The PDK used here is ASAP7 with modified .lib files: the timing, capacitance and power values were changed, while the .lef, .gds and wire RC files are unchanged. All results below are for the modified .lib, and differ from what the original PDK gives.

## src/rtl/panel_pkg.sv

```systemverilog
// panel_pkg: shared state encodings, device register constants and the
// seven-segment lookup used by the panel_scan front-panel scanner.
package panel_pkg;

   // Scan sequencer states, visited in this order after reset.
   typedef enum logic [2:0] {
      ST_IDLE,
      ST_INIT_DIR,
      ST_INIT_PU,
      ST_INIT_DISP,
      ST_SNAP,
      ST_WR_EXP,
      ST_WR_DIG,
      ST_RD_EXP
   } state_e;

   // Per-index transaction phase: decide, offer request, await response.
   typedef enum logic [1:0] {
      PH_ISSUE,
      PH_REQ,
      PH_RSP
   } phase_e;

   // MCP23017 registers (IOCON.BANK = 0 layout).
   localparam logic [7:0] IODIRB = 8'h01;
   localparam logic [7:0] GPPUA  = 8'h0C;
   localparam logic [7:0] GPIOA  = 8'h12;
   localparam logic [7:0] OLATB  = 8'h15;

   // HT16K33 command byte and the data byte that enables oscillator and display.
   localparam logic [7:0] HT_ON_CMD  = 8'h21;
   localparam logic [7:0] HT_ON_DATA = 8'h81;

   // Storage is sized for the largest supported panel so a 3-bit index
   // always addresses it exactly.
   localparam int MAX_UNITS = 8;

   // Hex nibble to 7-segment code (bit 0 = segment a).
   function automatic logic [7:0] seg7(input logic [3:0] nib);
      logic [7:0] seg;
      case (nib)
         4'h0: seg = 8'h3F;
         4'h1: seg = 8'h06;
         4'h2: seg = 8'h5B;
         4'h3: seg = 8'h4F;
         4'h4: seg = 8'h66;
         4'h5: seg = 8'h6D;
         4'h6: seg = 8'h7D;
         4'h7: seg = 8'h07;
         4'h8: seg = 8'h7F;
         4'h9: seg = 8'h6F;
         4'hA: seg = 8'h77;
         4'hB: seg = 8'h7C;
         4'hC: seg = 8'h39;
         4'hD: seg = 8'h5E;
         4'hE: seg = 8'h79;
         4'hF: seg = 8'h71;
         default: seg = 8'h00;
      endcase
      return seg;
   endfunction

endpackage

```

## src/rtl/panel_seg7.sv

```systemverilog
// panel_seg7: combinational nibble to seven-segment encoder.
module panel_seg7
   import panel_pkg::*;
(
   input  logic [3:0] nib_i,
   output logic [7:0] seg_o
);

   // Table lookup shared with any other user of the package.
   always_comb seg_o = seg7(nib_i);

endmodule

```

## src/rtl/panel_scan.sv

```systemverilog
// panel_scan: sequences MCP23017 expanders and an HT16K33 display through a
// request/response byte-level I2C master: init, then snapshot, dirty-only
// writes and a full switch read pass, repeated forever.
module panel_scan
   import panel_pkg::*;
#(
   parameter int         N_EXP     = 4,
   parameter int         N_DIG     = 4,
   parameter logic [6:0] EXP_BASE  = 7'h20,
   parameter logic [6:0] DISP_ADDR = 7'h70,
   parameter int         MAX_RETRY = 3
) (
   input  logic               clk_i,
   input  logic               rst_i,
   input  logic [8*N_EXP-1:0] gpio_i,
   input  logic [4*N_DIG-1:0] lcd_bcd_i,
   output logic [8*N_EXP-1:0] gpio_o,
   output logic               gpio_vld_o,
   output logic               err_o,
   output logic               req_val_o,
   input  logic               req_rdy_i,
   output logic [6:0]         req_daddr_o,
   output logic [7:0]         req_addr_o,
   output logic [7:0]         req_data_o,
   output logic               req_wen_o,
   input  logic               rsp_val_i,
   output logic               rsp_rdy_o,
   input  logic               rsp_err_i,
   input  logic [7:0]         rsp_data_i
);

   localparam logic [2:0] EXP_LAST = 3'(N_EXP - 1);
   localparam logic [2:0] DIG_LAST = 3'(N_DIG - 1);

   state_e               state_q, state_d;
   phase_e               phase_q, phase_d;
   logic [2:0]           idx_q, idx_d;
   logic [7:0]           retry_q, retry_d;
   logic                 err_q, err_d;
   logic                 vld_q, vld_d;
   logic [8*N_EXP-1:0]   gpio_q, gpio_d;
   logic [MAX_UNITS-1:0] exp_ok_q, dig_ok_q;
   logic [7:0]           snap_exp_q   [MAX_UNITS];
   logic [3:0]           snap_dig_q   [MAX_UNITS];
   logic [7:0]           exp_shadow_q [MAX_UNITS];
   logic [3:0]           dig_shadow_q [MAX_UNITS];
   logic [7:0]           stage_q      [MAX_UNITS];
   logic [7:0]           seg_code;
   logic [2:0]           last_idx;
   logic                 need, commit, advance, inval;

   panel_seg7 u_seg7 (
      .nib_i (snap_dig_q[idx_q]),
      .seg_o (seg_code)
   );

   assign req_val_o  = (phase_q == PH_REQ);
   assign rsp_rdy_o  = (phase_q == PH_RSP);
   assign gpio_o     = gpio_q;
   assign gpio_vld_o = vld_q;
   assign err_o      = err_q;

   // Decode the current index: whether it needs a bus transaction and what that transaction is.
   always_comb begin
      // NOTE: every output gets a default first so no path through the case infers a latch.
      need        = 1'b0;
      last_idx    = EXP_LAST;
      req_daddr_o = EXP_BASE + 7'(idx_q);
      req_addr_o  = 8'h00;
      req_data_o  = 8'h00;
      req_wen_o   = 1'b1;
      case (state_q)
         ST_INIT_DIR: begin
            need       = 1'b1;
            req_addr_o = IODIRB;
         end
         ST_INIT_PU: begin
            need       = 1'b1;
            req_addr_o = GPPUA;
            req_data_o = 8'hFF;
         end
         ST_INIT_DISP: begin
            need        = 1'b1;
            last_idx    = 3'd0;
            req_daddr_o = DISP_ADDR;
            req_addr_o  = HT_ON_CMD;
            req_data_o  = HT_ON_DATA;
         end
         ST_WR_EXP: begin
            need       = !exp_ok_q[idx_q] || (exp_shadow_q[idx_q] != snap_exp_q[idx_q]);
            req_addr_o = OLATB;
            req_data_o = snap_exp_q[idx_q];
         end
         ST_WR_DIG: begin
            need        = !dig_ok_q[idx_q] || (dig_shadow_q[idx_q] != snap_dig_q[idx_q]);
            last_idx    = DIG_LAST;
            req_daddr_o = DISP_ADDR;
            req_addr_o  = {4'h0, idx_q, 1'b0};
            req_data_o  = seg_code;
         end
         ST_RD_EXP: begin
            need       = 1'b1;
            req_addr_o = GPIOA;
            req_wen_o  = 1'b0;
         end
         default: ;
      endcase
   end

   // Next-state logic: handshake phases, retry/abandon on error, index and state advance.
   always_comb begin
      state_d = state_q;
      phase_d = phase_q;
      idx_d   = idx_q;
      retry_d = retry_q;
      err_d   = err_q;
      vld_d   = 1'b0;
      commit  = 1'b0;
      advance = 1'b0;
      inval   = 1'b0;
      case (phase_q)
         PH_ISSUE: begin
            if (state_q == ST_IDLE) begin
               state_d = ST_INIT_DIR;
               idx_d   = 3'd0;
               inval   = 1'b1;
            end else if (state_q == ST_SNAP) begin
               state_d = ST_WR_EXP;
               idx_d   = 3'd0;
            end else if (need) begin
               phase_d = PH_REQ;
            end else begin
               advance = 1'b1;
            end
         end
         PH_REQ: begin
            if (req_rdy_i) phase_d = PH_RSP;
         end
         PH_RSP: begin
            if (rsp_val_i) begin
               if (!rsp_err_i) begin
                  retry_d = 8'd0;
                  commit  = 1'b1;
                  advance = 1'b1;
                  phase_d = PH_ISSUE;
               end else if (retry_q == 8'(MAX_RETRY)) begin
                  // Retries exhausted: abandon the pass and bring the devices back up.
                  err_d   = 1'b1;
                  retry_d = 8'd0;
                  state_d = ST_INIT_DIR;
                  idx_d   = 3'd0;
                  phase_d = PH_ISSUE;
                  inval   = 1'b1;
               end else begin
                  retry_d = retry_q + 8'd1;
                  phase_d = PH_REQ;
               end
            end
         end
         default: phase_d = PH_ISSUE;
      endcase

      if (advance) begin
         if (idx_q == last_idx) begin
            idx_d = 3'd0;
            case (state_q)
               ST_INIT_DIR:  state_d = ST_INIT_PU;
               ST_INIT_PU:   state_d = ST_INIT_DISP;
               ST_INIT_DISP: state_d = ST_SNAP;
               ST_WR_EXP:    state_d = ST_WR_DIG;
               ST_WR_DIG:    state_d = ST_RD_EXP;
               ST_RD_EXP: begin
                  state_d = ST_SNAP;
                  vld_d   = 1'b1;
               end
               default:      state_d = ST_IDLE;
            endcase
         end else begin
            idx_d = idx_q + 3'd1;
         end
      end
   end

   // Completed read pass: staged bytes plus the final response, MSB byte from expander 0.
   always_comb begin
      gpio_d = gpio_q;
      for (int e = 0; e < N_EXP; e++) begin
         gpio_d[8*(N_EXP-1-e) +: 8] = (idx_q == 3'(e)) ? rsp_data_i : stage_q[e];
      end
   end

   // Control state, sticky error, published switch values and shadow validity.
   always_ff @(posedge clk_i or posedge rst_i) begin
      if (rst_i) begin
         state_q  <= ST_IDLE;
         phase_q  <= PH_ISSUE;
         idx_q    <= 3'd0;
         retry_q  <= 8'd0;
         err_q    <= 1'b0;
         vld_q    <= 1'b0;
         gpio_q   <= '0;
         exp_ok_q <= '0;
         dig_ok_q <= '0;
      end else begin
         // NOTE: non-blocking assignments so every register samples pre-edge values.
         state_q <= state_d;
         phase_q <= phase_d;
         idx_q   <= idx_d;
         retry_q <= retry_d;
         err_q   <= err_d;
         vld_q   <= vld_d;
         if (inval) begin
            exp_ok_q <= '0;
            dig_ok_q <= '0;
         end else if (commit && state_q == ST_WR_EXP) begin
            exp_ok_q[idx_q] <= 1'b1;
         end else if (commit && state_q == ST_WR_DIG) begin
            dig_ok_q[idx_q] <= 1'b1;
         end
         if (vld_d) gpio_q <= gpio_d;
      end
   end

   // Snapshot, shadow and staging storage for input and read data.
   always_ff @(posedge clk_i) begin
      // NOTE: data storage has no reset; the separately reset valid bits qualify every use.
      if (state_q == ST_SNAP) begin
         for (int e = 0; e < N_EXP; e++) snap_exp_q[e] <= gpio_i[8*(N_EXP-1-e) +: 8];
         for (int j = 0; j < N_DIG; j++) snap_dig_q[j] <= lcd_bcd_i[4*j +: 4];
      end
      if (commit) begin
         case (state_q)
            ST_WR_EXP: exp_shadow_q[idx_q] <= snap_exp_q[idx_q];
            ST_WR_DIG: dig_shadow_q[idx_q] <= snap_dig_q[idx_q];
            ST_RD_EXP: stage_q[idx_q]      <= rsp_data_i;
            default: ;
         endcase
      end
   end

endmodule

```

## config.mk

```make
export PLATFORM = asap7
export DESIGN_NAME = panel_scan
export DESIGN_NICKNAME = d
export VERILOG_FILES = /design/src/rtl/panel_pkg.sv /design/src/rtl/panel_seg7.sv /design/src/rtl/panel_scan.sv
export SDC_FILE = /design/constraint.sdc
export NUM_CORES = 1
export LEC_CHECK = 0
export ABC_CLOCK_PERIOD_IN_PS = 990
export BUFFER_PORTS_ARGS = -buffer_cell BUFx3_ASAP7_75t_R
export CAP_MARGIN = 30
export CORE_MARGIN = 1.5
export CORE_UTILIZATION = 54
export CORNER = WC
export DETAILED_ROUTE_END_ITERATION = 8
export GPL_ROUTABILITY_DRIVEN = 0
export GPL_TIMING_DRIVEN = 0
export PLACE_DENSITY_LB_ADDON = 0.12
export RECOVER_POWER = 50
export SETUP_SLACK_MARGIN = 10.0
export SYNTH_ARGS = -nofsm -noshare
export SYNTH_HDL_FRONTEND = slang
export SYNTH_HIERARCHICAL = 1
export SYNTH_MINIMUM_KEEP_SIZE = 0
export SYNTH_SLANG_ARGS = --single-unit
export WC_NLDM_LIB_FILES = /design/modified/asap7sc7p5t_AO_RVT_SS_nldm_211120.lib /design/modified/asap7sc7p5t_INVBUF_RVT_SS_nldm_220122.lib /design/modified/asap7sc7p5t_OA_RVT_SS_nldm_211120.lib /design/modified/asap7sc7p5t_SIMPLE_RVT_SS_nldm_211120.lib /design/modified/asap7sc7p5t_SEQ_RVT_SS_nldm_220123.lib
```

## constraint.sdc

```tcl
# times in ps, capacitances in fF
create_clock -name clk_i -period 990 [get_ports clk_i]
set_input_delay 198 -clock clk_i [delete_from_list [all_inputs] [get_ports clk_i]]
set_output_delay 198 -clock clk_i [all_outputs]
set_load 1 [all_outputs]
```

## asap7_excerpts/config.mk

```make
# Some lines of asap7/config.mk
# A value set with ?= is a default, which the design's own settings replace.
export DONT_USE_CELLS          = *x1p*_ASAP7* *xp*_ASAP7*
export DONT_USE_CELLS          += SDF* ICG*
export PLACE_DENSITY ?= 0.60
export MIN_ROUTING_LAYER       ?= M2
export MIN_CLK_ROUTING_LAYER   ?= M4
export MAX_ROUTING_LAYER       ?= M7
```

## asap7_excerpts/tech.lef

```lef
# Some lines of asap7/lef/asap7_tech_1x_201209.lef
LAYER M1
  TYPE ROUTING ;
  DIRECTION VERTICAL ;
  PITCH 0.036 ;
  WIDTH 0.018 ;
END M1
LAYER M2
  TYPE ROUTING ;
  DIRECTION HORIZONTAL ;
  WIDTH 0.018 ;
  PITCH 0.045 0.036 ;
END M2
LAYER M3
  TYPE ROUTING ;
  DIRECTION VERTICAL ;
  PITCH 0.036 ;
  WIDTH 0.018 ;
END M3
LAYER M4
  TYPE ROUTING ;
  DIRECTION HORIZONTAL ;
  PITCH 0.048 ;
  WIDTH 0.024 ;
END M4
LAYER M5
  TYPE ROUTING ;
  DIRECTION VERTICAL ;
  PITCH 0.048 ;
  WIDTH 0.024 ;
END M5
LAYER M6
  TYPE ROUTING ;
  DIRECTION HORIZONTAL ;
  PITCH 0.064 ;
  WIDTH 0.032 ;
END M6
LAYER M7
  TYPE ROUTING ;
  DIRECTION VERTICAL ;
  PITCH 0.064 ;
  WIDTH 0.032 ;
  TYPE ROUTING ;
  DIRECTION VERTICAL ;
END M7
# Some lines of asap7/lef/asap7sc7p5t_28_R_1x_220121a.lef
SITE asap7sc7p5t
  CLASS CORE ;
  SIZE 0.054 BY 0.270 ;
END asap7sc7p5t
```

## asap7_excerpts/setRC.tcl

```tcl
# Some lines of asap7/setRC.tcl
# kohm/um and fF/um, for estimates until the routed wires are extracted.
set_layer_rc -layer M2 -resistance 4.62311E-02 -capacitance 1.84542E-01
set_layer_rc -layer M3 -resistance 3.63251E-02 -capacitance 1.53955E-01
set_layer_rc -layer M4 -resistance 2.03083E-02 -capacitance 1.89434E-01
set_layer_rc -layer M5 -resistance 1.93005E-02 -capacitance 1.71593E-01
set_layer_rc -layer M6 -resistance 1.18619E-02 -capacitance 1.76146E-01
set_layer_rc -layer M7 -resistance 1.25311E-02 -capacitance 1.47030E-01
set_wire_rc -signal -resistance 3.23151E-02 -capacitance 1.73323E-01
set_wire_rc -clock -resistance 5.13971E-02 -capacitance 1.44549E-01
```

## asap7_excerpts/modified/cells.lib

```liberty
/* modified .lib (not the original values) */
/* Excerpt of the modified library that the flow read. It holds, for a selection of cell families,
   the type with the most instances after synthesis of run 1. It also covers part of the worst setup
   path after synthesis of run 1. Delay tables are given for some arcs of that path, cut to the rows
   and columns near its slews and loads. Of an arc's conditions, only those that set its delay on
   the path are kept. Further tables are examples, with their first few index points only. Units and
   nominal conditions, the same in each file, are given once. Everything else is left out. */
/* /design/modified/asap7sc7p5t_AO_RVT_SS_nldm_211120.lib (modified) */
library (asap7sc7p5t_AO_RVT_SS_nldm_211120) {
  delay_model : table_lookup;
  capacitive_load_unit (1,ff);
  leakage_power_unit : "1pW";
  time_unit : "1ps";
  voltage_unit : "1V";
  input_threshold_pct_fall : 50;
  input_threshold_pct_rise : 50;
  nom_voltage : 0.63;
  output_threshold_pct_fall : 50;
  output_threshold_pct_rise : 50;
  slew_lower_threshold_pct_fall : 10;
  slew_lower_threshold_pct_rise : 10;
  slew_upper_threshold_pct_fall : 90;
  slew_upper_threshold_pct_rise : 90;
  lu_table_template (delay_template_7x7_x1) {
    variable_1 : input_net_transition;
    variable_2 : total_output_net_capacitance;
  }
  cell (AO21x1_ASAP7_75t_R) {
    area : 0.08748;
    leakage_power () {
      value : 1563.66;
    }
    pin (Y) {
      direction : output;
      function : "(A1 * A2) + (B)";
      timing () {
        related_pin : "B";
        timing_sense : positive_unate;
        timing_type : combinational;
        when : "(!A1 * A2)";
        cell_fall (delay_template_7x7_x1) {
          index_1 ("5, 10, 20, 40");
          index_2 ("0.72, 1.44, 2.88");
          values ( \
            "31.6068, 36.2877, 44.3009", \
            "32.8821, 37.5499, 45.5629", \
            "35.2497, 39.9291, 47.9423", \
            "40.0035, 44.6853, 52.724" \
          );
        }
      }
    }
    pin (A1) {
      direction : input;
      capacitance : 0.519651;
      rise_capacitance : 0.519651;
      fall_capacitance : 0.512131;
    }
    pin (A2) {
      direction : input;
      capacitance : 0.533535;
      rise_capacitance : 0.533294;
      fall_capacitance : 0.533535;
    }
    pin (B) {
      direction : input;
      capacitance : 0.534432;
      rise_capacitance : 0.530594;
      fall_capacitance : 0.534432;
    }
  }
}
/* /design/modified/asap7sc7p5t_INVBUF_RVT_SS_nldm_220122.lib (modified) */
library (asap7sc7p5t_INVBUF_RVT_SS_nldm_211120) {
  lu_table_template (delay_template_7x7_x1) {
    variable_1 : input_net_transition;
    variable_2 : total_output_net_capacitance;
  }
  cell (BUFx2_ASAP7_75t_R) {
    area : 0.0729;
    leakage_power () {
      value : 1263.55;
    }
    pin (Y) {
      direction : output;
      function : "A";
    }
    pin (A) {
      direction : input;
      capacitance : 0.59767;
      rise_capacitance : 0.59767;
      fall_capacitance : 0.597522;
    }
  }
  cell (BUFx3_ASAP7_75t_R) {
    area : 0.08748;
    pin (Y) {
      direction : output;
      function : "A";
      timing () {
        related_pin : "A";
        timing_sense : positive_unate;
        timing_type : combinational;
        cell_fall (delay_template_7x7_x1) {
          index_1 ("20, 40");
          index_2 ("1.44, 2.88");
          values ( \
            "44.227, 49.2102", \
            "54.4476, 59.3929" \
          );
        }
      }
    }
    pin (A) {
      direction : input;
      capacitance : 0.693494;
      rise_capacitance : 0.693434;
      fall_capacitance : 0.693494;
    }
  }
  cell (INVx1_ASAP7_75t_R) {
    area : 0.04374;
    leakage_power () {
      value : 961.735;
    }
    pin (Y) {
      direction : output;
      function : "!A";
    }
    pin (A) {
      direction : input;
      capacitance : 0.561403;
      rise_capacitance : 0.561403;
      fall_capacitance : 0.560769;
    }
  }
  cell (INVx2_ASAP7_75t_R) {
    area : 0.05832;
    pin (Y) {
      direction : output;
      function : "!A";
      timing () {
        related_pin : "A";
        timing_sense : negative_unate;
        timing_type : combinational;
        cell_fall (delay_template_7x7_x1) {
          index_1 ("40, 80");
          index_2 ("2.88, 5.76, 11.52");
          values ( \
            "30.139, 41.5933, 60.0984", \
            "41.2248, 57.1646, 80.3114" \
          );
        }
      }
    }
    pin (A) {
      direction : input;
      capacitance : 1.07608;
      rise_capacitance : 1.07608;
      fall_capacitance : 1.07442;
    }
  }
}
/* /design/modified/asap7sc7p5t_OA_RVT_SS_nldm_211120.lib (modified) */
library (asap7sc7p5t_OA_RVT_SS_nldm_211120) {
  lu_table_template (delay_template_7x7_x1) {
    variable_1 : input_net_transition;
    variable_2 : total_output_net_capacitance;
  }
  power_lut_template (power_template_7x7_x1) {
    variable_1 : input_transition_time;
    variable_2 : total_output_net_capacitance;
  }
  cell (OA211x2_ASAP7_75t_R) {
    area : 0.11664;
    pin (Y) {
      direction : output;
      function : "(A1 * B * C) + (A2 * B * C)";
      timing () {
        related_pin : "A1";
        timing_sense : positive_unate;
        timing_type : combinational;
        cell_rise (delay_template_7x7_x1) {
          index_1 ("40, 80, 160, 320");
          index_2 ("1.44, 2.88");
          values ( \
            "68.4386, 77.5446", \
            "83.7785, 93.0435", \
            "104.748, 114.276", \
            "132.749, 143.147" \
          );
        }
      }
    }
    pin (A1) {
      direction : input;
      capacitance : 0.434417;
      rise_capacitance : 0.432052;
      fall_capacitance : 0.434417;
    }
    pin (A2) {
      direction : input;
      capacitance : 0.462147;
      rise_capacitance : 0.462147;
      fall_capacitance : 0.461715;
    }
    pin (B) {
      direction : input;
      capacitance : 0.350344;
      rise_capacitance : 0.350344;
      fall_capacitance : 0.345538;
    }
    pin (C) {
      direction : input;
      capacitance : 0.36015;
      rise_capacitance : 0.36015;
      fall_capacitance : 0.353538;
    }
  }
  cell (OA21x2_ASAP7_75t_R) {
    area : 0.10206;
    leakage_power () {
      value : 2795.16;
    }
    pin (Y) {
      direction : output;
      function : "(A1 * B) + (A2 * B)";
      internal_power () {
        related_pin : "B";
        when : "(!A1 * A2)";
        rise_power (power_template_7x7_x1) {
          index_1 ("5, 10");
          index_2 ("1.44, 2.88, 5.76");
          values ( \
            "0.152796, 0.159508, 0.165762", \
            "0.150658, 0.157134, 0.163495" \
          );
        }
      }
    }
    pin (A1) {
      direction : input;
      capacitance : 0.492485;
      rise_capacitance : 0.487998;
      fall_capacitance : 0.492485;
    }
    pin (A2) {
      direction : input;
      capacitance : 0.521207;
      rise_capacitance : 0.521207;
      fall_capacitance : 0.520459;
    }
    pin (B) {
      direction : input;
      capacitance : 0.510344;
      rise_capacitance : 0.510344;
      fall_capacitance : 0.504525;
    }
  }
}
/* /design/modified/asap7sc7p5t_SIMPLE_RVT_SS_nldm_211120.lib (modified) */
library (asap7sc7p5t_SIMPLE_RVT_SS_nldm_211120) {
  lu_table_template (delay_template_7x7_x1) {
    variable_1 : input_net_transition;
    variable_2 : total_output_net_capacitance;
  }
  power_lut_template (power_template_7x7_x1) {
    variable_1 : input_transition_time;
    variable_2 : total_output_net_capacitance;
  }
  cell (AND2x2_ASAP7_75t_R) {
    area : 0.08748;
    leakage_power () {
      value : 2303.63;
    }
    pin (Y) {
      direction : output;
      function : "(A * B)";
      timing () {
        related_pin : "B";
        timing_sense : positive_unate;
        timing_type : combinational;
        cell_rise (delay_template_7x7_x1) {
          index_1 ("40, 80");
          index_2 ("2.88, 5.76");
          values ( \
            "51.5176, 63.0096", \
            "62.3054, 74.0179" \
          );
        }
      }
    }
    pin (A) {
      direction : input;
      capacitance : 0.451971;
      rise_capacitance : 0.451971;
      fall_capacitance : 0.441526;
    }
    pin (B) {
      direction : input;
      capacitance : 0.495292;
      rise_capacitance : 0.494787;
      fall_capacitance : 0.495292;
    }
  }
  cell (MAJx2_ASAP7_75t_R) {
    area : 0.13122;
    leakage_power () {
      value : 2448.49;
    }
    pin (Y) {
      direction : output;
      function : "(A * B) + (A * C) + (B * C)";
      timing () {
        related_pin : "A";
        timing_sense : positive_unate;
        timing_type : combinational;
        cell_rise (delay_template_7x7_x1) {
          index_1 ("5, 10");
          index_2 ("1.44, 2.88");
          values ( \
            "29.4903, 34.9675", \
            "30.9089, 36.3709" \
          );
        }
      }
    }
    pin (A) {
      direction : input;
      capacitance : 0.622586;
      rise_capacitance : 0.622265;
      fall_capacitance : 0.622586;
    }
    pin (B) {
      direction : input;
      capacitance : 1.17178;
      rise_capacitance : 1.16237;
      fall_capacitance : 1.17178;
    }
    pin (C) {
      direction : input;
      capacitance : 0.988536;
      rise_capacitance : 0.988536;
      fall_capacitance : 0.986624;
    }
  }
  cell (NAND2x1_ASAP7_75t_R) {
    area : 0.08748;
    leakage_power () {
      value : 1172.88;
    }
    pin (Y) {
      direction : output;
      function : "(!A) + (!B)";
      timing () {
        related_pin : "A";
        timing_sense : negative_unate;
        timing_type : combinational;
        cell_rise (delay_template_7x7_x1) {
          index_1 ("5, 10, 20");
          index_2 ("0.72, 1.44, 2.88");
          values ( \
            "23.2481, 30.6198, 45.0525", \
            "25.8018, 33.2367, 47.7294", \
            "31.2962, 38.686, 53.1791" \
          );
        }
      }
    }
    pin (A) {
      direction : input;
      capacitance : 1.02664;
      rise_capacitance : 1.02664;
      fall_capacitance : 0.990586;
    }
    pin (B) {
      direction : input;
      capacitance : 1.02613;
      rise_capacitance : 1.02603;
      fall_capacitance : 1.02613;
    }
  }
  cell (NOR2x1_ASAP7_75t_R) {
    area : 0.08748;
    leakage_power () {
      value : 1109.07;
    }
    pin (Y) {
      direction : output;
      function : "(!A * !B)";
      timing () {
        related_pin : "A";
        timing_sense : negative_unate;
        timing_type : combinational;
        cell_rise (delay_template_7x7_x1) {
          index_1 ("5, 10");
          index_2 ("0.72, 1.44, 2.88");
          values ( \
            "13.3869, 17.851, 26.6818", \
            "14.9537, 19.4509, 28.318" \
          );
        }
      }
      internal_power () {
        related_pin : "B";
        rise_power (power_template_7x7_x1) {
          index_1 ("5, 10");
          index_2 ("0.72, 1.44, 2.88");
          values ( \
            "0.184435, 0.187119, 0.188593", \
            "0.17949, 0.18271, 0.185403" \
          );
        }
      }
    }
    pin (A) {
      direction : input;
      capacitance : 0.836782;
      rise_capacitance : 0.812652;
      fall_capacitance : 0.836782;
    }
    pin (B) {
      direction : input;
      capacitance : 0.850532;
      rise_capacitance : 0.850532;
      fall_capacitance : 0.848999;
    }
  }
  cell (OR2x2_ASAP7_75t_R) {
    area : 0.08748;
    leakage_power () {
      value : 1293.65;
    }
    pin (Y) {
      direction : output;
      function : "(A) + (B)";
    }
    pin (A) {
      direction : input;
      capacitance : 0.458843;
      rise_capacitance : 0.450704;
      fall_capacitance : 0.458843;
    }
    pin (B) {
      direction : input;
      capacitance : 0.472216;
      rise_capacitance : 0.472216;
      fall_capacitance : 0.471241;
    }
  }
  cell (OR4x1_ASAP7_75t_R) {
    area : 0.10206;
    pin (Y) {
      direction : output;
      function : "(A) + (B) + (C) + (D)";
      timing () {
        related_pin : "A";
        timing_sense : positive_unate;
        timing_type : combinational;
        cell_fall (delay_template_7x7_x1) {
          index_1 ("40, 80");
          index_2 ("0.72, 1.44, 2.88");
          values ( \
            "77.8449, 86.4047, 100.122", \
            "91.4781, 100.247, 114.184" \
          );
        }
      }
    }
    pin (A) {
      direction : input;
      capacitance : 0.537368;
      rise_capacitance : 0.537368;
      fall_capacitance : 0.534635;
    }
    pin (B) {
      direction : input;
      capacitance : 0.494584;
      rise_capacitance : 0.488377;
      fall_capacitance : 0.494584;
    }
    pin (C) {
      direction : input;
      capacitance : 0.490677;
      rise_capacitance : 0.483009;
      fall_capacitance : 0.490677;
    }
    pin (D) {
      direction : input;
      capacitance : 0.509198;
      rise_capacitance : 0.499832;
      fall_capacitance : 0.509198;
    }
  }
  cell (TIELOx1_ASAP7_75t_R) {
    area : 0.04374;
    leakage_power () {
      value : 1.46581;
    }
    pin (L) {
      direction : output;
      function : "0";
    }
  }
  cell (XNOR2x2_ASAP7_75t_R) {
    area : 0.16038;
    leakage_power () {
      value : 3214.36;
    }
    pin (Y) {
      direction : output;
      function : "(A * B) + (!A * !B)";
      timing () {
        related_pin : "A";
        timing_sense : positive_unate;
        timing_type : combinational;
        when : "B";
        cell_rise (delay_template_7x7_x1) {
          index_1 ("5, 10, 20");
          index_2 ("1.44, 2.88, 5.76");
          values ( \
            "37.382, 44.2809, 56.201", \
            "38.9334, 45.8347, 57.7559", \
            "41.9911, 48.8797, 60.8046" \
          );
        }
      }
    }
    pin (A) {
      direction : input;
      capacitance : 0.784906;
      rise_capacitance : 0.784198;
      fall_capacitance : 0.784906;
    }
    pin (B) {
      direction : input;
      capacitance : 0.747148;
      rise_capacitance : 0.747148;
      fall_capacitance : 0.673074;
    }
  }
}
/* /design/modified/asap7sc7p5t_SEQ_RVT_SS_nldm_220123.lib (modified) */
library (asap7sc7p5t_SEQ_RVT_SS_nldm_220123) {
  lu_table_template (delay_template_7x7) {
    variable_1 : input_net_transition;
    variable_2 : total_output_net_capacitance;
  }
  power_lut_template (passive_power_template_7x1) {
    variable_1 : input_transition_time;
  }
  cell (DFFASRHQNx1_ASAP7_75t_R) {
    area : 0.37908;
    pin (QN) {
      direction : output;
      function : "IQN";
      timing () {
        related_pin : "CLK";
        timing_sense : non_unate;
        timing_type : rising_edge;
        cell_rise (delay_template_7x7) {
          index_1 ("5, 10, 20");
          index_2 ("1.44, 2.88, 5.76");
          values ( \
            "116.959, 135.834, 167.075", \
            "119.558, 138.428, 169.667", \
            "124.775, 143.647, 174.887" \
          );
        }
      }
    }
    pin (CLK) {
      direction : input;
      capacitance : 0.533798;
      rise_capacitance : 0.533798;
      fall_capacitance : 0.533077;
    }
    pin (D) {
      direction : input;
      capacitance : 0.649208;
      rise_capacitance : 0.649208;
      fall_capacitance : 0.641682;
    }
    pin (RESETN) {
      direction : input;
      capacitance : 0.865951;
      rise_capacitance : 0.865951;
      fall_capacitance : 0.862311;
    }
    pin (SETN) {
      direction : input;
      capacitance : 1.26248;
      rise_capacitance : 1.26248;
      fall_capacitance : 1.26186;
    }
    ff (IQN,IQNN) {
      clear : "!SETN";
      clocked_on : "CLK";
      next_state : "!D";
      preset : "!RESETN";
    }
  }
  cell (DFFHQNx1_ASAP7_75t_R) {
    area : 0.2916;
    leakage_power () {
      value : 2990.83;
    }
    pin (QN) {
      direction : output;
      function : "IQN";
    }
    pin (CLK) {
      direction : input;
      capacitance : 0.549365;
      rise_capacitance : 0.549277;
      fall_capacitance : 0.549365;
      internal_power () {
        when : "(!D * !QN)";
        fall_power (passive_power_template_7x1) {
          index_1 ("5, 10, 20");
          values ( \
            "0.645362, 0.642355, 0.636496" \
          );
        }
      }
    }
    pin (D) {
      direction : input;
      capacitance : 0.645413;
      rise_capacitance : 0.645413;
      fall_capacitance : 0.637948;
    }
    ff (IQN,IQNN) {
      clocked_on : "CLK";
      next_state : "!D";
    }
  }
}
```

Results with the modified .lib:
---- Yosys cells after proc, flatten, opt, wreduce, memory -nomap -nowiden ----
Memories as Yosys holds them, arrays and structs flattened. A register that Yosys moved wholly into a read port is not among the register bits.
Index checks and enable logic that the tools add are counted.
word-level totals
  register bits after elaboration ......... 34
  memory bits (writable) .................. 256
  memory bits (read-only) ................. 112
  memories kept ........................... 6
operators by class
  add/sub/neg operators ................... 3
  magnitude comparators ................... 2
  eq/ne operators ......................... 23
  multiplexer cells ....................... 69
  bitwise operators ....................... 2
  reduce and logical (&&, ||, !) cells .... 20
memory list
  memory            depth  bits a word  read ports  clocked after Yosys merged registers in  wr ports  RTL line          text
  (name not given)  16     7            1           0                                        0         panel_pkg.sv:41   case (nib)
  exp_shadow_q      8      8            1           0                                        1         panel_scan.sv:45  logic [7:0] exp_shadow_q [MAX_UNITS];
  snap_exp_q        8      8            1           0                                        4         panel_scan.sv:43  logic [7:0] snap_exp_q [MAX_UNITS];
  stage_q           8      8            4           4                                        1         panel_scan.sv:47  logic [7:0] stage_q [MAX_UNITS];
  dig_shadow_q      8      4            1           0                                        1         panel_scan.sv:46  logic [3:0] dig_shadow_q [MAX_UNITS];
  snap_dig_q        8      4            1           0                                        4         panel_scan.sv:44  logic [3:0] snap_dig_q [MAX_UNITS];
operators with widths
  cell                                                         count
  2-to-1 mux 8 bit                                             7
  2-to-1 mux 3 bit                                             14
  one-hot mux 6 bit (6 select lines)                           1
  one-hot mux 8 bit (4 select lines)                           1
  2-to-1 mux 1 bit                                             29
  OR 8 bit                                                     2
  one-hot mux 3 bit (5 select lines)                           1
  equality test 3 bit (second input constant)                  4
  2-to-1 mux 2 bit                                             6
  one-hot mux 3 bit (2 select lines)                           2
  inequality test 2 bit (second input constant)                5
  AND reduction 5 bit                                          2
  adder 8 x 1 -> 8 bit (second input constant)                 1
  equality test 8 x 2 -> 1 bit (second input constant)         1
  inequality test 8 bit                                        1
  adder 6 x 3 -> 7 bit (first input constant)                  1
  2-to-1 mux 7 bit                                             1
  binary-select mux 1 bit (select 3 bit)                       2
  equality test 3 x 2 -> 1 bit (second input constant)         2
  inequality test 3 x 1 -> 1 bit (second input constant)       2
  one-hot mux 2 bit (3 select lines)                           1
  less-than comparator 3 x 4 -> 1 bit (second input constant)  1
  inequality test 4 bit                                        1
  inequality test 4 bit (second input constant)                1
  22 further kinds                                             30

---- Longest topological paths before layout ----
Gate-level depths: netlist of run 1.
  depth after elaboration ................. 11
  gate-level depth with buffers ........... 12
  gate-level depth less buffers ........... 9

---- Hierarchy ----
The synthesis of run 1 kept the hierarchy.
by module, submodules not included
  module      times used  cells each  area each (um^2)  sequential area each (um^2)
  panel_scan  1           1107        155.860           75.758
  panel_seg7  1           37          3.528             0.000

---- Worst setup path before layout of run 1 ----
OpenSTA, ideal clock, no wires.
  path kind ............................... register to output
  from .................................... register idx_q[1]
  to ...................................... output req_data_o[1]
  data arrival time ....................... 859.1 ps
  data required time ...................... 792.0 ps
  slack ................................... -67.1 ps
  cell stages (with the launch flop) ...... 12
  path buffers ............................ 3
  path through ............................ DFFASRHQNx1 BUFx2 BUFx2 OA211x2 AO21x1 AND2x2 INVx2 OR4x1 OA211x2 BUFx3 OA21x2 AO21x1
on the way
  cells in the longest elaborated chain, start to end .. 3
  elaborated cells between the ends (all ways) .. 4
RTL lines
  what                                RTL line           text
  from (decl)                         panel_scan.sv:37   logic [2:0] idx_q, idx_d;
  from (signal assigned)              panel_scan.sv:208  idx_q <= idx_d;
  memory read (8 x 4 bit)             -
  memory read (16 x 7 bit)            -
  net seg_code[1]                     panel_scan.sv:48   logic [7:0] seg_code;
  one-hot mux 8 bit (4 select lines)  panel_scan.sv:72   case (state_q)
  to (decl)                           panel_scan.sv:24   output logic [7:0] req_data_o,
The timed path passes the listed nets, and every way through them passes these cells.

---- Worst setup path in the final report of run 1 ----
  from .................................... register idx_q[1]
  to ...................................... output req_data_o[3]
The elaborated chain is that of the path after synthesis.

---- The excerpt's cells in the synthesized netlist of run 1 ----
instances and area
  cell              count  area (um^2)
  DFFHQNx1          174    50.738
  NOR2x1            138    12.072
  AO21x1            104    9.098
  NAND2x1           103    9.010
  OA21x2            98     10.002
  INVx1             92     4.024
  DFFASRHQNx1       66     25.019
  BUFx2             54     3.937
  AND2x2            50     4.374
  OR2x2             50     4.374
  OA211x2           46     5.365
  BUFx3             11     0.962
  OR4x1             10     1.021
  MAJx2             3      0.394
  XNOR2x2           2      0.321
  INVx2             2      0.117
  TIELOx1           2      0.087
  other types (21)  139    18.473
  all cells         1144   159.389

---- Cell delays on the worst setup path before layout of run 1 ----
OpenSTA, ideal clock, no wires.
launch
  path kind ............................... register to output
  launch clock arrival .................... 0.0 ps
arcs
  cell         pins       transitions   input transition (ps)  load (fF)  arc delay (ps)
  DFFASRHQNx1  CLK -> QN  rise -> rise  0.0                    3.77       142.9
  BUFx2        A -> Y     rise -> rise  103.8                  6.35       100.5
  BUFx2        A -> Y     rise -> rise  76.8                   6.84       95.3
  OA211x2      A1 -> Y    rise -> rise  80.7                   0.53       78.1
  AO21x1       B -> Y     rise -> rise  25.4                   3.23       43.6
  AND2x2       B -> Y     rise -> rise  53.1                   5.66       66.2
  INVx2        A -> Y     rise -> fall  55.3                   4.38       41.3
  OR4x1        A -> Y     fall -> fall  44.6                   0.35       75.0
  OA211x2      C -> Y     fall -> fall  25.6                   0.69       83.3
  BUFx3        A -> Y     fall -> fall  29.2                   0.52       45.7
  OA21x2       A2 -> Y    fall -> fall  14.8                   0.53       50.0
  AO21x1       B -> Y     fall -> fall  19.9                   1.00       37.0
end of the path
  data arrival time ....................... 859.1 ps
  data required time ...................... 792.0 ps
  slack ................................... -67.1 ps

Results with the modified .lib:
==> results of run 1 <==
[timing repair]
action,in CTS,in global routing
gates resized for setup,68,24
hold buffers,60,0
setup endpoints to repair,59,75
setup buffers,19,10
cloned,4,1
pin swaps,6,8
endpoints found under the hold margin,76,0
[cells in the final DEF, fill, tap and decap left out, types with 5 or more instances in the layout]
cell and instances:
AND4x1 12, INVx1 92, OR3x1 17, OAI21x1 7
DFFASRHQNx1 66, AND2x2 47, NOR2x1 138, AO211x2 22
NAND2x2 6, BUFx4 6, BUFx3 92, BUFx2 154
BUFx4f 11, AOI21x1 19, OR4x1 10, AOI211x1 5
DFFHQNx1 174, AO21x1 103, BUFx6f 27, AND3x1 20
BUFx8 26, INVx3 6, OA21x2 98, INVx4 5
TIEHIx1 67, NAND2x1 97, OA211x2 46, OR2x2 47
[worst max-delay path, delay by kind of cell, from the launching register on]
kind | cells | cell delay [ps]
buf+inv | 4 | 226
flops | 1 | 202
simple gates | 4 | 229
compound gates | 4 | 247
[report_power, final]
part / switching [uW] / leakage, uW / internal [uW]
registers: 17.7 / 0.678 / 357
logic: 154 / 1.56 / 164
clock network: 95.0 / 0.0933 / 77.2
[worst paths after layout]
check	startpoint	endpoint	slack [ps]
max	idx_q[1]	req_data_o[3]	-356
min	lcd_bcd_i[7]	snap_dig_q[1][3]	26
max reg2reg	idx_q[1]	gpio_o[26]	-193
min reg2reg	exp_shadow_q[4][0]	exp_shadow_q[4][0]	105
max in group asynchronous	rst_i	dig_ok_q[1]	504
min in group asynchronous	rst_i	gpio_o[27]	56
[final cells by class]
type | instances | share of cell area [%]
plain buffers | 67 | 3.62
clock inverters | 13 | 0.505
tie cells | 71 | 1.61
inverters | 95 | 2.23
repair buffers | 213 | 9.13
flip-flops and latches | 240 | 39.2
clock buffers | 40 | 3.13
well taps | 126 | 1.90
multi-input cells | 738 | 38.7
[cells in the mapped netlist (2+ instances only)]
cell	n
AND2x2	50
AND3x1	21
AND4x1	12
AND5x1	4
AO211x2	22
AO21x1	104
AO221x1	2
AO22x1	5
AO32x1	4
AOI211x1	5
AOI21x1	19
BUFx2	54
BUFx3	11
BUFx6f	3
DFFASRHQNx1	66
DFFHQNx1	174
INVx1	92
INVx2	2
MAJx2	3
NAND2x1	103
NOR2x1	138
OA211x2	46
OA21x2	98
OA22x2	4
OAI21x1	7
OAI22x1	4
OR2x2	50
OR3x1	17
OR4x1	10
OR5x1	3
TIELOx1	2
XNOR2x2	2
XOR2x2	2
[sequential cells by signal, summed over array words and instances, names as in the netlist]
register      flops
exp_shadow_q     64
dig_shadow_q     32
gpio_o           32
snap_exp_q       32
stage_q          30
snap_dig_q       16
dig_ok_q          8
exp_ok_q          8
retry_q           8
idx_q             3
state_q           3
phase_q           2
err_o             1
gpio_vld_o        1
[layer usage]
metal	wire length, um	up-vias	part of all wire [%]
M3	1570	622	47
M4	343	77	10
M7	0	-	0
M6	0	0	0
M2	1350	6001	40
M1	-	4366	-
M5	75	0	2.2
[per-stage QoR]
| step | power [uW] | hold WS [ps] | setup TNS [ps] |
|---|---|---|---|
| 2_1_floorplan | 617 | 101 | -35.5 |
| 3_3_place_gp | 671 | 104 | -2469 |
| 3_5_place_dp | 672 | 104 | -2299 |
| 4_1_cts | 858 | 18.7 | -7617 |
| 5_1_grt | 892 | 7.72 | -10043 |
| 6_report | 867 | 25.6 | -9072 |
[kinds of logic (layout without fill, tap and decap cells)]
kind of cell	count (synthesis)	after routing
XOR/XNOR	4	4
AO/OA/AOI/OAI	322	322
adder cells (fa/ha/maj)	3	3
flip-flops	240	240
buffers and inverters	163	428
other	3	71
AND/OR/NAND/NOR	409	409
==> flow_metrics.py, run 1 <==
metrics = {
    "run_status": {
        "status": "finished, violations left",
        "violations": "setup timing",
    },
    "yosys": {
        "syn_area_um2": 159,
        "synthDistinctLibCells": 38,
        "yosysTopAreaCell": "DFFHQNx1",
        "synth.avg_cell_area_um2": 0.139,
        "netlist_instances": 1144,
        "yosysSeqAreaShare_pct": 47.5,
        "synth_top_cells_by_area": "DFFHQNx1 32%, DFFASRHQNx1 16%, NOR2x1 7.6%, OA21x2 6.3%, AO21x1 5.7%",
        "yosysWarnings": 41,
        "synth-compound-area-share_pct": 22.9,
        "async_flop_share_pct": 27.5,
        "synthAdderAreaFrac_pct": 0.247,
        "synthXorXnorAreaFrac_pct": 0.402,
        "synth_top_area_share_pct": 31.8,
        "synth_simple_gate_area_share_pct": 22.8,
        "synth_ff_type": "DFFHQNx1",
        "synth_comb_area_leader": "compound AO/OA/AOI/OAI gates",
        "ys_ff_latch": 240,
    },
    "timing": {
        "post-route-min-period_ps": 1346,
        "fin_skew_ps": 20.8,
        "grt_setup_unrepaired": "true",
        "maxSlewHeadroom_pct": 4.77,
        "worst_slew_pin_slew_ps": 305,
        "setup_viol_count_final": 48,
        "hold_viol": 0,
        "timing.final.ws_setup_ps": -356,
        "clock.fmax_mhz": 743,
        "period_share_pct": 136,
        "timing.final.max_slew_violations": 0,
    },
    "worst_setup_path": {
        "crit_type": "flip-flop to output pin",
        "required_ps": 792,
        "cpMaxStageDelayCell": "DFFASRHQNx1",
        "worst_setup_path_start_kind": "flip-flop",
        "crit_fanout": 6,
        "max_stage_delay_ps": 202,
        "crit_path_end_kind": "output pin",
        "crit_chain": "BUFx6f > BUFx12f > OA211x2 > OR2x6 > AND2x4 > BUFx12f > OR3x1 > OA211x2 > OR3x1 > OA21x2 > AO21x1 > BUFx3",
        "reg2regPathDepth": 14,
        "worstPathArrival_ps": 1148,
    },
    "layout": {
        "diodes": 0,
        "multi_input_area_um2": 74.8,
        "final_util_pct": 66.4,
        "drive_above_1_share_pct": 42.2,
        "n_fill_cell": 1502,
        "area_delta_synth_final_pct": 21.3,
        "regArea_um2": 75.8,
        "final_cell_area_um2": 193,
        "instances_no_fill": 1603,
        "fin_nets": 1516,
    },
    "placed_design": {
        "dp_hpwl_um": 2360,
        "place_area_um2": 177,
        "dp.cells": 1457,
        "port_buffers": 116,
        "dp_slack_ps": -151,
    },
    "floorplan": {
        "initial_core_util_pct": 54.7,
        "die_y_um": 20.2,
        "die_w_um": 20.2,
        "core_area_um2": 291,
        "io_pins": 121,
        "die-area_um2": 407,
        "row_count": 63,
    },
    "clock_network": {
        "cts_tree": "built",
        "numCtsBuffers": 29,
        "cts_root_buf": "BUFx4",
        "cts_buffer_depth": 3,
        "clkTransAtPathRegs_ps": 42,
        "clock_sinks": 240,
        "htreeDepth": 1,
        "clk_latency_ps": 241,
    },
    "global_route": {
        "busiest_layer": "M2",
        "gr-total-overflow": 0,
        "grt_util_m4_pct": 2.44,
        "grt_max_degree": 26,
        "m2_usage_pct": 23.9,
        "first_global_vias": 10200,
        "grt_pass1_wl_um": 5240,
        "track_usage_pct": 9.69,
        "use_m3_pct": 19.4,
    },
    "detailed_routing": {
        "drcViolationCount": 0,
        "dr.pass1.iters": 5,
        "wl_per_cell_um": 2.09,
        "vias": 11100,
        "first_iter_violations": 210,
        "via_per_inst": 6.90,
        "ant_nets": 0,
        "finalWirelength_um": 3350,
    },
    "min_path": {
        "hold_path_class": "primary input to flip-flop",
        "holdPathStages": 3,
    },
    "power": {
        "vdd_drop_max_mv": 1.66,
        "p_leak_uw": 2.33,
        "power_density_nw_per_um2": 4480,
    },
    "run": {
        "drv_cap": 0,
    },
}
Note: power is estimated with default switching activity, not from simulation.
==> run 2, diff against run 1 <==
==> constraint.sdc (replaced) <==
# times in ps, capacitances in fF
create_clock -name clk_i -period 990 [get_ports clk_i]
set_input_delay 49.5 -clock clk_i [delete_from_list [all_inputs] [get_ports clk_i]]
set_output_delay 49.5 -clock clk_i [all_outputs]
set_load 1 [all_outputs]
Results with the modified .lib:
==> run 2 against run 1 <==
Effect of this change: the flow still finishes with violations (setup timing); critical path type unchanged; flip-flop and latch count did not move; routed wire length increased by 18%; worst hold slack got worse by 9.6 ps; cell area rose by 8.4%.
==> flow_metrics.py, run 2 (same netlist as run 1, synthesis figures left out) <==
metrics = {
    "worst_setup_path": {
        "crit_fanout": 6,
        "worstPathArrival_ps": 1157,
        "worst_setup_path_start_kind": "flip-flop",
        "required_ps": 941,
        "crit_path_end_kind": "output pin",
        "crit_type": "flip-flop to output pin",
    },
    "min_path": {
        "hold_path_class": "primary input to flip-flop",
    },
    "floorplan": {
        "die_w_um": 20.2,
        "row_count": 63,
        "core_area_um2": 291,
        "initial_core_util_pct": 54.7,
        "io_pins": 121,
        "die-area_um2": 407,
        "die_y_um": 20.2,
    },
    "detailed_routing": {
        "via_per_inst": 6.88,
        "ant_nets": 0,
        "vias": 12600,
        "finalWirelength_um": 3940,
        "drcViolationCount": 0,
        "wl_per_cell_um": 2.14,
        "dr.pass1.iters": 4,
        "first_iter_violations": 211,
    },
    "clock_network": {
        "numCtsBuffers": 28,
        "htreeDepth": 1,
        "cts_buffer_depth": 3,
        "clkTransAtPathRegs_ps": 42,
        "clk_latency_ps": 244,
        "cts_root_buf": "BUFx4",
        "clock_sinks": 240,
        "cts_tree": "built",
    },
    "power": {
        "vdd_drop_max_mv": 1.79,
        "power_density_nw_per_um2": 4190,
        "p_leak_uw": 2.50,
        "power.total_uw": 878,
    },
    "timing": {
        "period_share_pct": 122,
        "post-route-min-period_ps": 1207,
        "clock.fmax_mhz": 829,
        "timing.final.ws_setup_ps": -217,
        "hold_viol": 0,
        "maxSlewHeadroom_pct": 3.46,
        "fin_skew_ps": 21.1,
        "worst_slew_pin_slew_ps": 309,
        "whs_ps": 15.9,
        "grt_setup_unrepaired": "true",
        "timing.final.max_slew_violations": 0,
        "setup_viol_count_final": 48,
        "tns_ps": -8328,
    },
    "layout": {
        "fin_nets": 1751,
        "regMostFlops": "exp_shadow_q",
        "final_cell_mix": "405 x BUFx2, 174 x DFFHQNx1, 138 x NOR2x1, 103 x AO21x1, 99 x NAND2x1",
        "regArea_um2": 75.8,
        "largest_reg_flops": 64,
        "n_fill_cell": 1381,
        "area_delta_synth_final_pct": 31.5,
        "final_common_cell": "BUFx2",
        "final_cell_area_um2": 210,
        "multi_input_area_um2": 74.6,
        "diodes": 0,
        "drive_above_1_share_pct": 49.8,
    },
    "global_route": {
        "grt_pass1_wl_um": 6090,
        "grt_max_degree": 26,
        "track_usage_pct": 11.3,
        "first_global_vias": 11700,
        "gr-total-overflow": 0,
    },
    "placed_design": {
        "port_buffers": 116,
        "dp_hpwl_um": 2380,
        "place_area_um2": 177,
    },
    "run_status": {
        "violations": "setup timing",
        "status": "finished, violations left",
    },
    "run": {
        "drv_cap": 0,
    },
}
[run 2: cell count changes in the layout (fill, tap and decap cells not counted), sizes merged]
cell  change
BUF     +233
INV       +2
[run 2: power breakdown]
part	switching (uW)	internal, uW	total, uW
registers	18.0	357	375
clock network	93.1	74.2	167
logic	163	170	335
[run 2: final timing paths]
| check | start | to | slack, ps | depth (start not counted) |
|---|---|---|---|---|
| min | req_rdy_i | phase_q[0] | 16 | 7 |
| max | idx_q[1] | req_data_o[3] | -217 | 12 |
| min in group asynchronous | rst_i | gpio_o[26] | 52 | 7 |
| min reg2reg | exp_shadow_q[4][0] | exp_shadow_q[4][0] | 103 | 1 |
| max reg2reg | idx_q[1] | idx_q[2] | -206 | 15 |
| max in group asynchronous | rst_i | gpio_o[3] | 631 | 8 |
[run 2: routing by layer]
metal | global-route usage, % | routed length, um | up-vias | share of wire (%)
M7 | 0 | 0 | - | 0
M6 | 0 | 0 | 0 | 0
M5 | 2.18 | 102 | 0 | 2.6
M4 | 2.82 | 420 | 99 | 11
M3 | 24.1 | 1950 | 809 | 49
M2 | 25.9 | 1470 | 6897 | 37
M1 | - | - | 4836 | -
[run 2: critical path: stages (launching register included)]
cell and delay [ps]:
DFFASRHQNx1 204, BUFx6f 93, BUFx12f 52, OA211x2 78, OR2x6 65, AND2x4 39, BUFx6f 44, OR3x1 59
OA211x2 77, OR3x1 62, OA21x2 56, AO21x1 36, BUFx3 44
[run 2: layout make-up]
class | count | area share [%]
sequential | 240 | 36.1
tap | 126 | 1.75
multi-input combinational | 738 | 35.6
clock buffer | 37 | 2.75
inverter | 95 | 2.09
buffer | 67 | 3.25
clock inverter | 15 | 0.459
timing repair buffer | 449 | 16.5
tie | 71 | 1.48
[run 2: stage by stage]
stage	instances	setup slack, ps	utilization [%]
2_1_floorplan	1212	46.2	-
3_3_place_gp	1454	-76.6	60.5
3_5_place_dp	1456	-74.9	60.7
4_1_cts	1830	-208	72.0
5_1_grt	1838	-242	72.0
6_report	1838	-217	72.0
[run 2: timing repair]
action / CTS / global route
hold endpoints to repair: 198 / 0
pin swaps: 8 / 5
setup buffers: 17 / 8
hold buffers: 301 / 0
gates cloned: 4 / 1
setup endpoints to repair: 65 / 77
==> run 3, diff against run 2 <==
--- a/config.mk
+++ b/config.mk
@@ -5,11 +5,11 @@
 export SDC_FILE = /design/constraint.sdc
 export NUM_CORES = 1
 export LEC_CHECK = 0
-export ABC_CLOCK_PERIOD_IN_PS = 990
+export ABC_CLOCK_PERIOD_IN_PS = 1180
 export BUFFER_PORTS_ARGS = -buffer_cell BUFx3_ASAP7_75t_R
 export CAP_MARGIN = 30
 export CORE_MARGIN = 1.5
-export CORE_UTILIZATION = 54
+export CORE_UTILIZATION = 60
 export CORNER = WC
 export DETAILED_ROUTE_END_ITERATION = 8
 export GPL_ROUTABILITY_DRIVEN = 0
==> constraint.sdc (replaced) <==
# times in ps, capacitances in fF
create_clock -name clk_i -period 1180 [get_ports clk_i]
set_input_delay 59 -clock clk_i [delete_from_list [all_inputs] [get_ports clk_i]]
set_output_delay 59 -clock clk_i [all_outputs]
set_load 1 [all_outputs]
Results with the modified .lib:
==> run 3 against run 2 <==
Effect of this change: the run still ends with setup timing unresolved; clock power down 20%; worst hold slack worse by 1.1 ps; critical path depth unchanged; worst setup slack better by 180 ps; via count down 3.3%; count of clock-buffer cells in the layout down 1; critical endpoint unchanged; largest cell class unchanged; largest power group unchanged.
==> flow_metrics.py, run 3 (same netlist as run 1, synthesis figures left out) <==
metrics = {
    "power": {
        "p_leak_uw": 2.38,
        "vdd_drop_max_mv": 1.73,
        "power_density_nw_per_um2": 3540,
    },
    "global_route": {
        "gr-total-overflow": 0,
        "track_usage_pct": 11.8,
        "grt_max_degree": 25,
        "grt_pass1_wl_um": 5810,
        "first_global_vias": 11500,
    },
    "min_path": {
        "min_from": "gpio_i[23]",
        "hold_end": "snap_exp_q[1][7]",
        "holdPathStages": 6,
        "hold_path_class": "primary input to flip-flop",
    },
    "layout": {
        "diodes": 0,
        "regArea_um2": 75.8,
        "largest_reg_flops": 64,
        "multi_input_area_um2": 74.1,
        "n_fill_cell": 1141,
        "final_common_cell": "BUFx2",
        "regMostFlops": "exp_shadow_q",
        "instances_no_fill": 1762,
        "area_delta_synth_final_pct": 26.9,
        "final_cell_mix": "351 x BUFx2, 174 x DFFHQNx1, 138 x NOR2x1, 103 x AO21x1, 103 x NAND2x1",
        "drive_above_1_share_pct": 47.0,
        "fin_nets": 1684,
    },
    "detailed_routing": {
        "first_iter_violations": 256,
        "drcViolationCount": 0,
        "vias": 12200,
        "wl_per_cell_um": 2.11,
        "via_per_inst": 6.94,
        "dr.pass1.iters": 4,
        "ant_nets": 0,
        "finalWirelength_um": 3720,
    },
    "timing": {
        "fin_skew_ps": 20.4,
        "period_share_pct": 103,
        "maxSlewHeadroom_pct": 11.3,
        "hold_viol": 0,
        "timing.final.max_slew_violations": 0,
        "clock.fmax_mhz": 822,
        "setup_viol_count_final": 2,
        "post-route-min-period_ps": 1216,
        "worst_slew_pin_slew_ps": 284,
        "grt_setup_unrepaired": "true",
        "timing.final.ws_setup_ps": -36.0,
    },
    "worst_setup_path": {
        "crit_path_end_kind": "output pin",
        "crit_type": "flip-flop to output pin",
        "required_ps": 1121,
        "crit_fanout": 6,
        "reg2regPathDepth": 12,
        "worst_setup_path_start_kind": "flip-flop",
        "worstPathArrival_ps": 1157,
        "r2r_end": "gpio_o[10]",
        "rr_startpoint": "idx_q[1]",
        "worst-r2r-setup-slack_ps": 13,
    },
    "placed_design": {
        "dp_slack_ps": 106,
        "dp_hpwl_um": 2350,
        "port_buffers": 116,
        "dp.cells": 1448,
    },
    "floorplan": {
        "initial_core_util_pct": 61.6,
        "io_pins": 121,
        "die_y_um": 19.3,
        "die_w_um": 19.3,
        "row_count": 59,
        "die-area_um2": 372,
        "core_area_um2": 259,
    },
    "clock_network": {
        "cts_buffer_depth": 3,
        "cts_root_buf": "BUFx4",
        "clk_latency_ps": 239,
        "clock_sinks": 240,
        "numCtsBuffers": 28,
        "clkTransAtPathRegs_ps": 42,
        "htreeDepth": 1,
        "cts_tree": "built",
    },
    "run_status": {
        "violations": "setup timing",
        "status": "finished, violations left",
    },
    "run": {
        "drv_cap": 0,
    },
}
-- run 3: layout make-up --
type / count / share of cell area [%]
Buffer: 67 / 3.01
Clock buffer: 36 / 2.75
Clock inverter: 15 / 0.368
Inverter: 95 / 2.11
Multi-Input combinational cell: 738 / 36.7
Sequential cell: 240 / 37.5
Tap cell: 118 / 1.70
Tie cell: 71 / 1.54
Timing Repair Buffer: 382 / 14.4
-- run 3: layer usage --
layer | track usage, % | part of all wire, % | wire, um | vias to the layer above
M4 | 2.72 | 11 | 394 | 116
M7 | 0 | 0 | 0 | -
M1 | - | - | - | 4701
M2 | 27.2 | 37 | 1380 | 6625
M6 | 0 | 0 | 0 | 0
M5 | 2.32 | 3.0 | 111 | 0
M3 | 25.0 | 49 | 1830 | 778
-- run 3: power by group --
part | switching (uW) | total [uW] | internal, uW | leakage (uW)
Combinational | 130 | 265 | 134 | 1.63
Sequential | 15.7 | 316 | 299 | 0.678
Clock | 74.6 | 134 | 59.2 | 0.0785
Total | 220 | 715 | 492 | 2.38
-- run 3: per-stage QoR --
step | instance area, um^2 | power [uW] | hold WS [ps] | utilization, % | TNS, ps
floorplan | 162 | 516 | 65.7 | - | 0
global placement | 176 | 559 | 102 | 68.0 | 0
detailed placement | 177 | 561 | 98.4 | 68.2 | 0
CTS | 203 | 710 | 5.56 | 78.4 | -53.9
global route | 202 | 733 | 0.329 | 78.1 | -153
finish | 202 | 715 | 14.9 | 78.1 | -68.2
-- run 3: worst max-delay path by stage --
stage / to / from / cells past startpoint
2_1_floorplan: gpio_o[10] / idx_q[1] / 11
5_1_grt: req_data_o[1] / idx_q[1] / 13
3_5_place_dp: req_data_o[1] / idx_q[1] / 12
4_1_cts: req_data_o[1] / idx_q[1] / 13
3_3_place_gp: req_data_o[1] / idx_q[1] / 12
6_report: req_data_o[3] / idx_q[1] / 12
-- run 3: timing repair --
item | CTS | global route
hold buffers | 249 | 1
cloned | 0 | 0
setup buffers | 13 | 1
hold endpoints to repair | 173 | 1
endpoints found under the setup margin | 7 | 35
pin swaps | 3 | 6
-- run 3: critical path, cell delays in order (launching register included) --
cell         delay [ps]
DFFASRHQNx1         205
BUFx6f               91
BUFx12f              49
OA211x2              73
OR2x2                66
AND2x4               43
BUFx6f               46
OR3x1                60
OA211x2              77
OR3x1                62
OA21x2               56
AO21x1               41
BUFx3                45
